File: src/rtl/fwd_pkg.sv
// Shared types and helpers for the EX-stage forwarding scoreboard.
// Latency: n/a (types and constants only).
// Backpressure: n/a.
package fwd_pkg;

    // Widest register address the tag can hold. Narrower REG_AW values are
    // zero-extended into the tag, so the unused upper bits are constant.
    localparam int FWD_RD_MAX_W = 8;

    // Forward-select value meaning "take the operand from the register file".
    localparam int FWD_SEL_RF = 0;

    // Destination tag carried by each tracked post-EX stage.
    typedef struct packed {
        logic                    v;   // stage holds a real instruction
        logic [FWD_RD_MAX_W-1:0] rd;  // destination register
        logic                    wr;  // writes the register file
        logic                    ld;  // is a load (data arrives late)
    } fwd_tag_t;

    // Width of one forward-select field: encodes 0 (RF) .. depth (stage).
    function automatic int sel_w(input int depth);
        return $clog2(depth + 1);
    endfunction

endpackage

File: src/rtl/fwd_scoreboard_unit_if.sv
// EX-side bundle between the pipeline control and the forwarding scoreboard.
// Latency: n/a (wires only); the scoreboard answers combinationally.
// Backpressure: Stall_ext freezes the scoreboard; Stall asks upstream to hold.
// master: pipeline control (drives EX info, consumes Fwd_sel/Stall/Stall_cnt).
// slave : fwd_scoreboard_unit.
interface fwd_scoreboard_unit_if
    import fwd_pkg::*;
#(
    parameter int REG_AW  = 5,
    parameter int NUM_SRC = 2,
    parameter int DEPTH   = 2,
    parameter int CNT_W   = 16
);
    localparam int SEL_W = sel_w(DEPTH);

    logic                       Stall_ext;
    logic                       Flush;
    logic                       EX_valid;
    logic [REG_AW-1:0]          EX_rd;
    logic                       EX_RegWrite;
    logic                       EX_MemRead;
    logic [NUM_SRC*REG_AW-1:0]  EX_src;
    logic [NUM_SRC-1:0]         EX_src_used;
    logic [NUM_SRC*SEL_W-1:0]   Fwd_sel;
    logic                       Stall;
    logic [CNT_W-1:0]           Stall_cnt;

    modport master (
        output Stall_ext, Flush, EX_valid, EX_rd, EX_RegWrite, EX_MemRead,
               EX_src, EX_src_used,
        input  Fwd_sel, Stall, Stall_cnt
    );

    modport slave (
        input  Stall_ext, Flush, EX_valid, EX_rd, EX_RegWrite, EX_MemRead,
               EX_src, EX_src_used,
        output Fwd_sel, Stall, Stall_cnt
    );
endinterface

File: src/rtl/fwd_src_match.sv
// Per-operand priority encoder: picks the youngest in-flight producer of src.
// Latency: combinational, zero cycles.
// Backpressure: none; need_stall flags a load whose data is not yet forwardable.
// Ports: src/used/ex_valid describe one EX operand, tags is the stage pipeline
// (index 1 = youngest), sel is 0 for RF or the stage number, need_stall is
// raised when the chosen producer is a load earlier than LOAD_READY_STAGE.
module fwd_src_match
    import fwd_pkg::*;
#(
    parameter int REG_AW           = 5,
    parameter int DEPTH            = 2,
    parameter int LOAD_READY_STAGE = 2,
    parameter int SEL_W            = 2
) (
    input  logic [REG_AW-1:0]    src,
    input  logic                 used,
    input  logic                 ex_valid,
    input  fwd_tag_t [DEPTH:1]   tags,
    output logic [SEL_W-1:0]     sel,
    output logic                 need_stall
);

    logic found;

    always_comb begin
        sel        = SEL_W'(FWD_SEL_RF);
        need_stall = 1'b0;
        found      = 1'b0;
        // Scan youngest first; the first hit decides both sel and stall, so an
        // older ready producer can never hide a younger unready load.
        for (int k = 1; k <= DEPTH; k++) begin
            if (!found && ex_valid && used && (src != '0) &&
                tags[k].v && tags[k].wr &&
                (tags[k].rd == FWD_RD_MAX_W'(src))) begin
                found      = 1'b1;
                sel        = SEL_W'(k);
                need_stall = tags[k].ld && (k < LOAD_READY_STAGE);
            end
        end
    end

endmodule

File: src/rtl/fwd_scoreboard_unit.sv
// Forwarding scoreboard: DEPTH-stage destination-tag shadow pipeline after EX,
// per-operand forward select and load-use stall.
// Latency: Fwd_sel/Stall combinational (zero cycles); tags advance one stage per edge.
// Backpressure: Stall_ext freezes all tags; Stall inserts a bubble into stage 1.
// Ports: Clk, Reset_n (async active-low), bus = fwd_scoreboard_unit_if.slave.
// Optional: define FWD_STALL_CNT_EN to build the saturating stall-cycle counter;
// otherwise Stall_cnt reads constant zero.
module fwd_scoreboard_unit
    import fwd_pkg::*;
#(
    parameter int REG_AW           = 5,
    parameter int NUM_SRC          = 2,
    parameter int DEPTH            = 2,
    parameter int LOAD_READY_STAGE = 2,
    parameter int CNT_W            = 16
) (
    input  logic                 Clk,
    input  logic                 Reset_n,
    fwd_scoreboard_unit_if.slave bus
);

    localparam int SEL_W = sel_w(DEPTH);

    if (REG_AW > FWD_RD_MAX_W) begin : g_rd_too_wide
        $error("REG_AW exceeds the register field of fwd_tag_t");
    end

    fwd_tag_t [DEPTH:1]          tags;
    fwd_tag_t                    ex_tag;
    logic [NUM_SRC-1:0]          need_stall;
    logic [NUM_SRC*SEL_W-1:0]    fwd_sel;
    logic                        stall;

    // A stalled or flushed EX instruction must not be tracked: it will either
    // be replayed next cycle or never write back.
    always_comb begin
        ex_tag = '0;
        if (bus.EX_valid && !stall && !bus.Flush) begin
            ex_tag.v  = 1'b1;
            ex_tag.rd = FWD_RD_MAX_W'(bus.EX_rd);
            ex_tag.wr = bus.EX_RegWrite;
            ex_tag.ld = bus.EX_MemRead;
        end
    end

    // Tag shift register; the oldest tag simply falls off stage DEPTH.
    always_ff @(posedge Clk or negedge Reset_n) begin
        if (!Reset_n) begin
            tags <= '0;
        end else if (!bus.Stall_ext) begin
            for (int k = DEPTH; k >= 2; k--) begin
                tags[k] <= tags[k-1];
            end
            tags[1] <= ex_tag;
        end
    end

    for (genvar i = 0; i < NUM_SRC; i++) begin : g_src
        fwd_src_match #(
            .REG_AW           (REG_AW),
            .DEPTH            (DEPTH),
            .LOAD_READY_STAGE (LOAD_READY_STAGE),
            .SEL_W            (SEL_W)
        ) u_match (
            .src        (bus.EX_src[i*REG_AW +: REG_AW]),
            .used       (bus.EX_src_used[i]),
            .ex_valid   (bus.EX_valid),
            .tags       (tags),
            .sel        (fwd_sel[i*SEL_W +: SEL_W]),
            .need_stall (need_stall[i])
        );
    end

    assign stall       = |need_stall;
    assign bus.Stall   = stall;
    assign bus.Fwd_sel = fwd_sel;

`ifdef FWD_STALL_CNT_EN
    logic [CNT_W-1:0] stall_cnt;

    // Counts edges on which the pipeline really lost a cycle to a load-use;
    // frozen cycles are not attributed to the hazard.
    always_ff @(posedge Clk or negedge Reset_n) begin
        if (!Reset_n) begin
            stall_cnt <= '0;
        end else if (stall && !bus.Stall_ext && (stall_cnt != {CNT_W{1'b1}})) begin
            stall_cnt <= stall_cnt + CNT_W'(1);
        end
    end

    assign bus.Stall_cnt = stall_cnt;
`else
    assign bus.Stall_cnt = {CNT_W{1'b0}};
`endif

endmodule

File: src/flat_wrapper.sv
// flat-port wrapper written by rule: the top's interface ports become plain ports
module fwd_scoreboard_unit_flat import fwd_pkg::*;
#(
    parameter int REG_AW           = 5,
    parameter int NUM_SRC          = 2,
    parameter int DEPTH            = 2,
    parameter int LOAD_READY_STAGE = 2,
    parameter int CNT_W            = 16
)
  (Clk, Reset_n, bus_Stall_ext, bus_Flush, bus_EX_valid, bus_EX_rd, bus_EX_RegWrite, bus_EX_MemRead, bus_EX_src, bus_EX_src_used, bus_Fwd_sel, bus_Stall, bus_Stall_cnt);
  fwd_scoreboard_unit_if #(.REG_AW(REG_AW), .NUM_SRC(NUM_SRC), .DEPTH(DEPTH), .CNT_W(CNT_W)) bus_i ();
  input  logic Clk;
  input  logic Reset_n;
  input wire logic [$bits(bus_i.Stall_ext)-1:0] bus_Stall_ext;
  input wire logic [$bits(bus_i.Flush)-1:0] bus_Flush;
  input wire logic [$bits(bus_i.EX_valid)-1:0] bus_EX_valid;
  input wire logic [$bits(bus_i.EX_rd)-1:0] bus_EX_rd;
  input wire logic [$bits(bus_i.EX_RegWrite)-1:0] bus_EX_RegWrite;
  input wire logic [$bits(bus_i.EX_MemRead)-1:0] bus_EX_MemRead;
  input wire logic [$bits(bus_i.EX_src)-1:0] bus_EX_src;
  input wire logic [$bits(bus_i.EX_src_used)-1:0] bus_EX_src_used;
  output wire logic [$bits(bus_i.Fwd_sel)-1:0] bus_Fwd_sel;
  output wire logic [$bits(bus_i.Stall)-1:0] bus_Stall;
  output wire logic [$bits(bus_i.Stall_cnt)-1:0] bus_Stall_cnt;
  assign bus_i.Stall_ext = bus_Stall_ext;
  assign bus_i.Flush = bus_Flush;
  assign bus_i.EX_valid = bus_EX_valid;
  assign bus_i.EX_rd = bus_EX_rd;
  assign bus_i.EX_RegWrite = bus_EX_RegWrite;
  assign bus_i.EX_MemRead = bus_EX_MemRead;
  assign bus_i.EX_src = bus_EX_src;
  assign bus_i.EX_src_used = bus_EX_src_used;
  assign bus_Fwd_sel = bus_i.Fwd_sel;
  assign bus_Stall = bus_i.Stall;
  assign bus_Stall_cnt = bus_i.Stall_cnt;
  fwd_scoreboard_unit #(.REG_AW(REG_AW), .NUM_SRC(NUM_SRC), .DEPTH(DEPTH), .LOAD_READY_STAGE(LOAD_READY_STAGE), .CNT_W(CNT_W)) u_core (.Clk(Clk), .Reset_n(Reset_n), .bus(bus_i));
endmodule
File: config.mk
export PLATFORM = ihp-sg13g2
export DESIGN_NAME = fwd_scoreboard_unit_flat
export DESIGN_NICKNAME = d
export VERILOG_FILES = /design/src/rtl/fwd_pkg.sv /design/src/rtl/fwd_scoreboard_unit_if.sv /design/src/rtl/fwd_src_match.sv /design/src/rtl/fwd_scoreboard_unit.sv /design/src/flat_wrapper.sv
export SDC_FILE = /design/constraint.sdc
export NUM_CORES = 1
export LEC_CHECK = 0
export BUFFER_PORTS_ARGS = -buffer_cell sg13g2_buf_2
export CELL_PAD_IN_SITES_DETAIL_PLACEMENT = 2
export CELL_PAD_IN_SITES_GLOBAL_PLACEMENT = 2
export CORE_MARGIN = 20
export CORE_UTILIZATION = 33
export CTS_BUF_LIST = sg13g2_buf_8 sg13g2_buf_16
export DETAILED_ROUTE_END_ITERATION = 12
export PLACE_DENSITY = 0.86
export SLEW_MARGIN = 10
export SYNTH_ARGS = -nofsm -noshare
export SYNTH_HDL_FRONTEND = slang
export SYNTH_HIERARCHICAL = 1
export SYNTH_SLANG_ARGS = --single-unit
export TNS_END_PERCENT = 100
File: constraint.sdc
create_clock -name Clk -period 2.6 [get_ports Clk]
set_clock_uncertainty 0.2 [all_clocks]
set_input_delay 0.13 -clock Clk [delete_from_list [all_inputs] [get_ports Clk]]
set_output_delay 0.13 -clock Clk [all_outputs]
set_load 0.005 [all_outputs]
; ---- Word level (Yosys, flattened, before mapping)
; Index checks and enable logic that the tools add are counted.
[classes]
n_reduce_logical = 31
eq_ne = 4
n_mux = 11
[op_table]
columns = cell, count
row1 = $eq A8 B5 Y1, 4
row2 = $logic_and A1 B1 Y1, 24
row3 = $mux W11, 1
row4 = $reduce_bool A5 Y1, 2
row5 = $mux W1, 8
row6 = $logic_not A1 Y1, 4
row7 = $mux W2, 2
row8 = $reduce_or A2 Y1, 1
[totals]
in_bits = 24
regBits = 21
output_inout_bits = 21
word_cells = 53

; ---- Longest topological paths before layout
[depth]
depth_word = 19
depth_mapped = 7
ltp_nobuf = 7

; ---- By module
; The synthesis kept the hierarchy.
[modules_own_cells]
columns = module, instances, area_per_inst_um2, cells_per_inst
row1 = fwd_scoreboard_unit, 1, 1300.9, 69
row2 = fwd_src_match (u_core.g_src[0].u_match), 1, 308.4, 27
row3 = fwd_src_match (u_core.g_src[1].u_match), 1, 293.9, 25

; ---- Least setup slack after synthesis
; OpenSTA, ideal clock, no wires.
[synth_path]
kind = reg-to-reg
start = reg u_core/tags[3] (netlist name)
end = reg u_core/tags[0] (netlist name)
arrival_ns = 0.979
period_less_slack_ns = 1.302
path_stages_with_launch = 8
n_path_buf = 0
path_slack_ns = 1.298
cell_sequence = dfrbpq_1 -> xnor2_1 -> nand3_1 -> nor4_2 -> and3_1 -> or2_1 -> nand2b_2 -> o21ai_1
[synth_via]
elab_chain_cells = 16
elab_cells_between_ends = 29
cone_classes = eq/ne: 2 / mux: 7 / reduce/logical: 20
[synth_rtl]
columns = item, line
row1 = $eq A8 B5 Y1 (*), fwd_src_match.sv:34  ; (tags[k].rd == FWD_RD_MAX_W'(src))) begin
row2 = $logic_and A1 B1 Y1 (*), fwd_src_match.sv:33  ; tags[k].v && tags[k].wr &&
row3 = $mux W1, fwd_src_match.sv:32  ; if (!found && ex_valid && used && (src != '0) &&
row4 = $logic_not A1 Y1, fwd_src_match.sv:32
row5 = $logic_and A1 B1 Y1 (4 in series), fwd_src_match.sv:32
row6 = $logic_and A1 B1 Y1 (2 in series), fwd_src_match.sv:33
row7 = $mux W1 (*), fwd_src_match.sv:32
row8 = via u_core.need_stall[0], fwd_scoreboard_unit.sv:30  ; logic [NUM_SRC-1:0] need_stall;
row9 = $reduce_or A2 Y1 (*), fwd_scoreboard_unit.sv:74  ; assign stall = |need_stall;
row10 = via bus_Stall, flat_wrapper.sv:23  ; output wire logic [$bits(bus_i.Stall)-1:0] bus_Stall;
row11 = $logic_not A1 Y1 (*), fwd_scoreboard_unit.sv:38  ; if (bus.EX_valid && !stall && !bus.Flush) begin
row12 = $logic_and A1 B1 Y1 (*) (2 in series), fwd_scoreboard_unit.sv:38
row13 = $mux W11 (*), fwd_scoreboard_unit.sv:38
; The timed path passes the listed nets; every way through them passes the cells marked *.
; A chain may end at the register's enable or synchronous reset.

; ---- Worst setup path in the final report
[layout_path]
start = reg u_core/tags[3] (netlist name)
end = out bus_Stall
[layout_via]
elab_chain_cells = 12
elab_cells_between_ends = 25
cone_classes = eq/ne: 2 / mux: 6 / reduce/logical: 17
[layout_rtl]
columns = item, line
row1 = $eq A8 B5 Y1 (*), fwd_src_match.sv:34
row2 = $logic_and A1 B1 Y1 (*), fwd_src_match.sv:33
row3 = $mux W1, fwd_src_match.sv:32
row4 = $logic_not A1 Y1, fwd_src_match.sv:32
row5 = $logic_and A1 B1 Y1 (4 in series), fwd_src_match.sv:32
row6 = $logic_and A1 B1 Y1 (2 in series), fwd_src_match.sv:33
row7 = $mux W1 (*), fwd_src_match.sv:32
row8 = via u_core.need_stall[0], fwd_scoreboard_unit.sv:30
row9 = $reduce_or A2 Y1 (*), fwd_scoreboard_unit.sv:74
row10 = "end, declared", flat_wrapper.sv:23
; Marks and branches as above.

==> out/metrics.csv <==
metric,value,unit
status,"finished, final reports clean",
CTS max path bufs,2,
largest net degree at the start of global routing,9,
All-Layer GR Usage,5.37,%
Logic pwr share,12.0,%
Reg2Reg Launch Point,u_core/tags[3]$_DFFE_PN0N_,
Mean Syn Cell Area,15.4,um^2
layout cell share with drive strength beyond 1,21.3,%
Worst setup endpoint,bus_Stall,
Metal4 WL,72,um
fin util,45.4,%
yosys warns,6,
drt pass-1 iters,4,
DRT iter0 DRCs,83,
Pint,514,uW
CTS Hold Bufs,7,
Worst Path Required,2.27,ns
f_max,664,MHz
H-Tree Depth,2,
CTS Root Cell,buf_8,
gpl congestion,0.500,
final WL,4930,um
count of final hold-check violations,0,
R2R setup slack,1.11,ns
total negative slack,0,ns
# setup viols final,0,
Clk pwr share,33.0,%
vias in the first global route,991,
total number of vias,887,
Mapped Cells,119,
Residual DRC,0,
# rows,19,
max-fanout violation count,0,
Clock Latency Late Sink,0.14,ns
final instance area,2430,um^2
first-pass GRT wire length,7190,um
Critical Path Start Type,register,
DP Wirelength,4120,um
Port Buffers,28,
Tot Pwr,627,uW
Die W,115,um
area growth from synthesis to layout,32.1,%
die footprint,13100,um^2
setup bufs post-CTS,0,
wire length per cell,28.3,um
antenna violations before repair,0,
Largest Register,u_core/tags,
WL Metal2,2800,um
NetSw,112,uW
Via-to-Cell Ratio,5.10,
FILL cells,384,
Hold/Removal Path Class,input port to asynchronous set/reset pin,
ANT nets after route,0,
placed cells,161,
maxcap violations,0,
Pwr Density,258,nW/um^2
pre-CTS setup slack,1.08,ns
final setup margin,1.09,ns
Initial Utilization,34.4,%
Ports,45,
critical path arrival,1.18,ns
Sink Count,15,
Worst setup startpoint,u_core/tags[3]$_DFFE_PN0N_,
crit share post-route,57.9,%
Layout Nets,199,
top flop regs,u_core/tags (15),
Period minus WS final,1.51,ns
Crit Path Class,register to primary output,
Max VDD drop,2.75,mV
CTS tree,done,
r2r worst-path depth,7,
Final Slew Violations,0,
number of flip-flops in the largest register,15,
Hold WS,0.00817,ns
Post-Syn Area,1840,um^2
final std cells w/o fill,174,
Max-Slew Margin vs Limit,93.0,%
post_cts resized,0,
CORE AREA,5340,um^2
CTS Buf Count,5,
placed cell area,2190,um^2
sequential power share,55.0,%
"Clk pin slew, worst setup/hold paths",0.02,ns
WL Metal3,2050,um
DIE HEIGHT,115,um
gr ovfl total,0,
"commonest cells after routing, fill and taps aside","buf_2 (28), tielo (28), xnor2_1 (18)",
# diodes,0,
reg2reg end,u_core/tags[0]$_DFFE_PN0N_,
RSZ-0062 raised after global routing,false,
Worst Tran Pin Value,0.175,ns
LEAKAGE,185,nW
CP max FO,4,
TAP cells,0,
Setup crit end kind,primary output,
Sw Share,17.9,%
## metal layers
layer,global-route usage (%),share of wire (%),up-vias
Metal1,-,-,480
Metal4,0,1.5,0
Metal3,7.64,42,8
Metal2,14.7,57,399
Metal5,0,0,-
## area by class of cell
class | instances | area (um^2) | share of cell area, %
clock buffers | 5 | 118 | 4.86
clock inverters | 1 | 5.44 | 0.224
inverters | 5 | 27.2 | 1.12
multi-input cells | 80 | 933 | 38.4
flip-flops and latches | 15 | 735 | 30.3
tie cells | 28 | 203 | 8.38
repair buffers | 40 | 405 | 16.7
## worst max-delay path, cell delays in order (launching register included)
cell and delay (ns):
dfrbpq_1 0.24, xnor2_1 0.13, nand3_1 0.12, nor4_2 0.21, and3_1 0.16, or2_1 0.09
buf_2 0.09
## how the worst min path moves through the flow
stage / startpoint / depth (start not counted) / to / slack (ns)
floorplan: Reset_n / 0 / u_core/tags[0]$_DFFE_PN0N_ / 0.03
global route: Reset_n / 1 / u_core/tags[0]$_DFFE_PN0N_ / 0.008
finish: Reset_n / 1 / u_core/tags[0]$_DFFE_PN0N_ / 0.008
detailed placement: bus_EX_rd[4] / 3 / u_core/tags[6]$_DFFE_PN0N_ / 0.11
global placement: u_core/tags[10]$_DFFE_PN0N_ / 2 / u_core/tags[10]$_DFFE_PN0N_ / 0.11
CTS: Reset_n / 1 / u_core/tags[5]$_DFFE_PN0N_ / 0.009
## power by group through the flow
stage	combinational, mW	sequential, mW	clock [mW]
floorplan	0.0444	0.342	0
global placement	0.0619	0.347	0
detailed placement	0.0664	0.347	0
CTS	0.0728	0.345	0.210
global route	0.0820	0.346	0.219
finish	0.0750	0.345	0.207
Power figures use the tool's default switching activity.
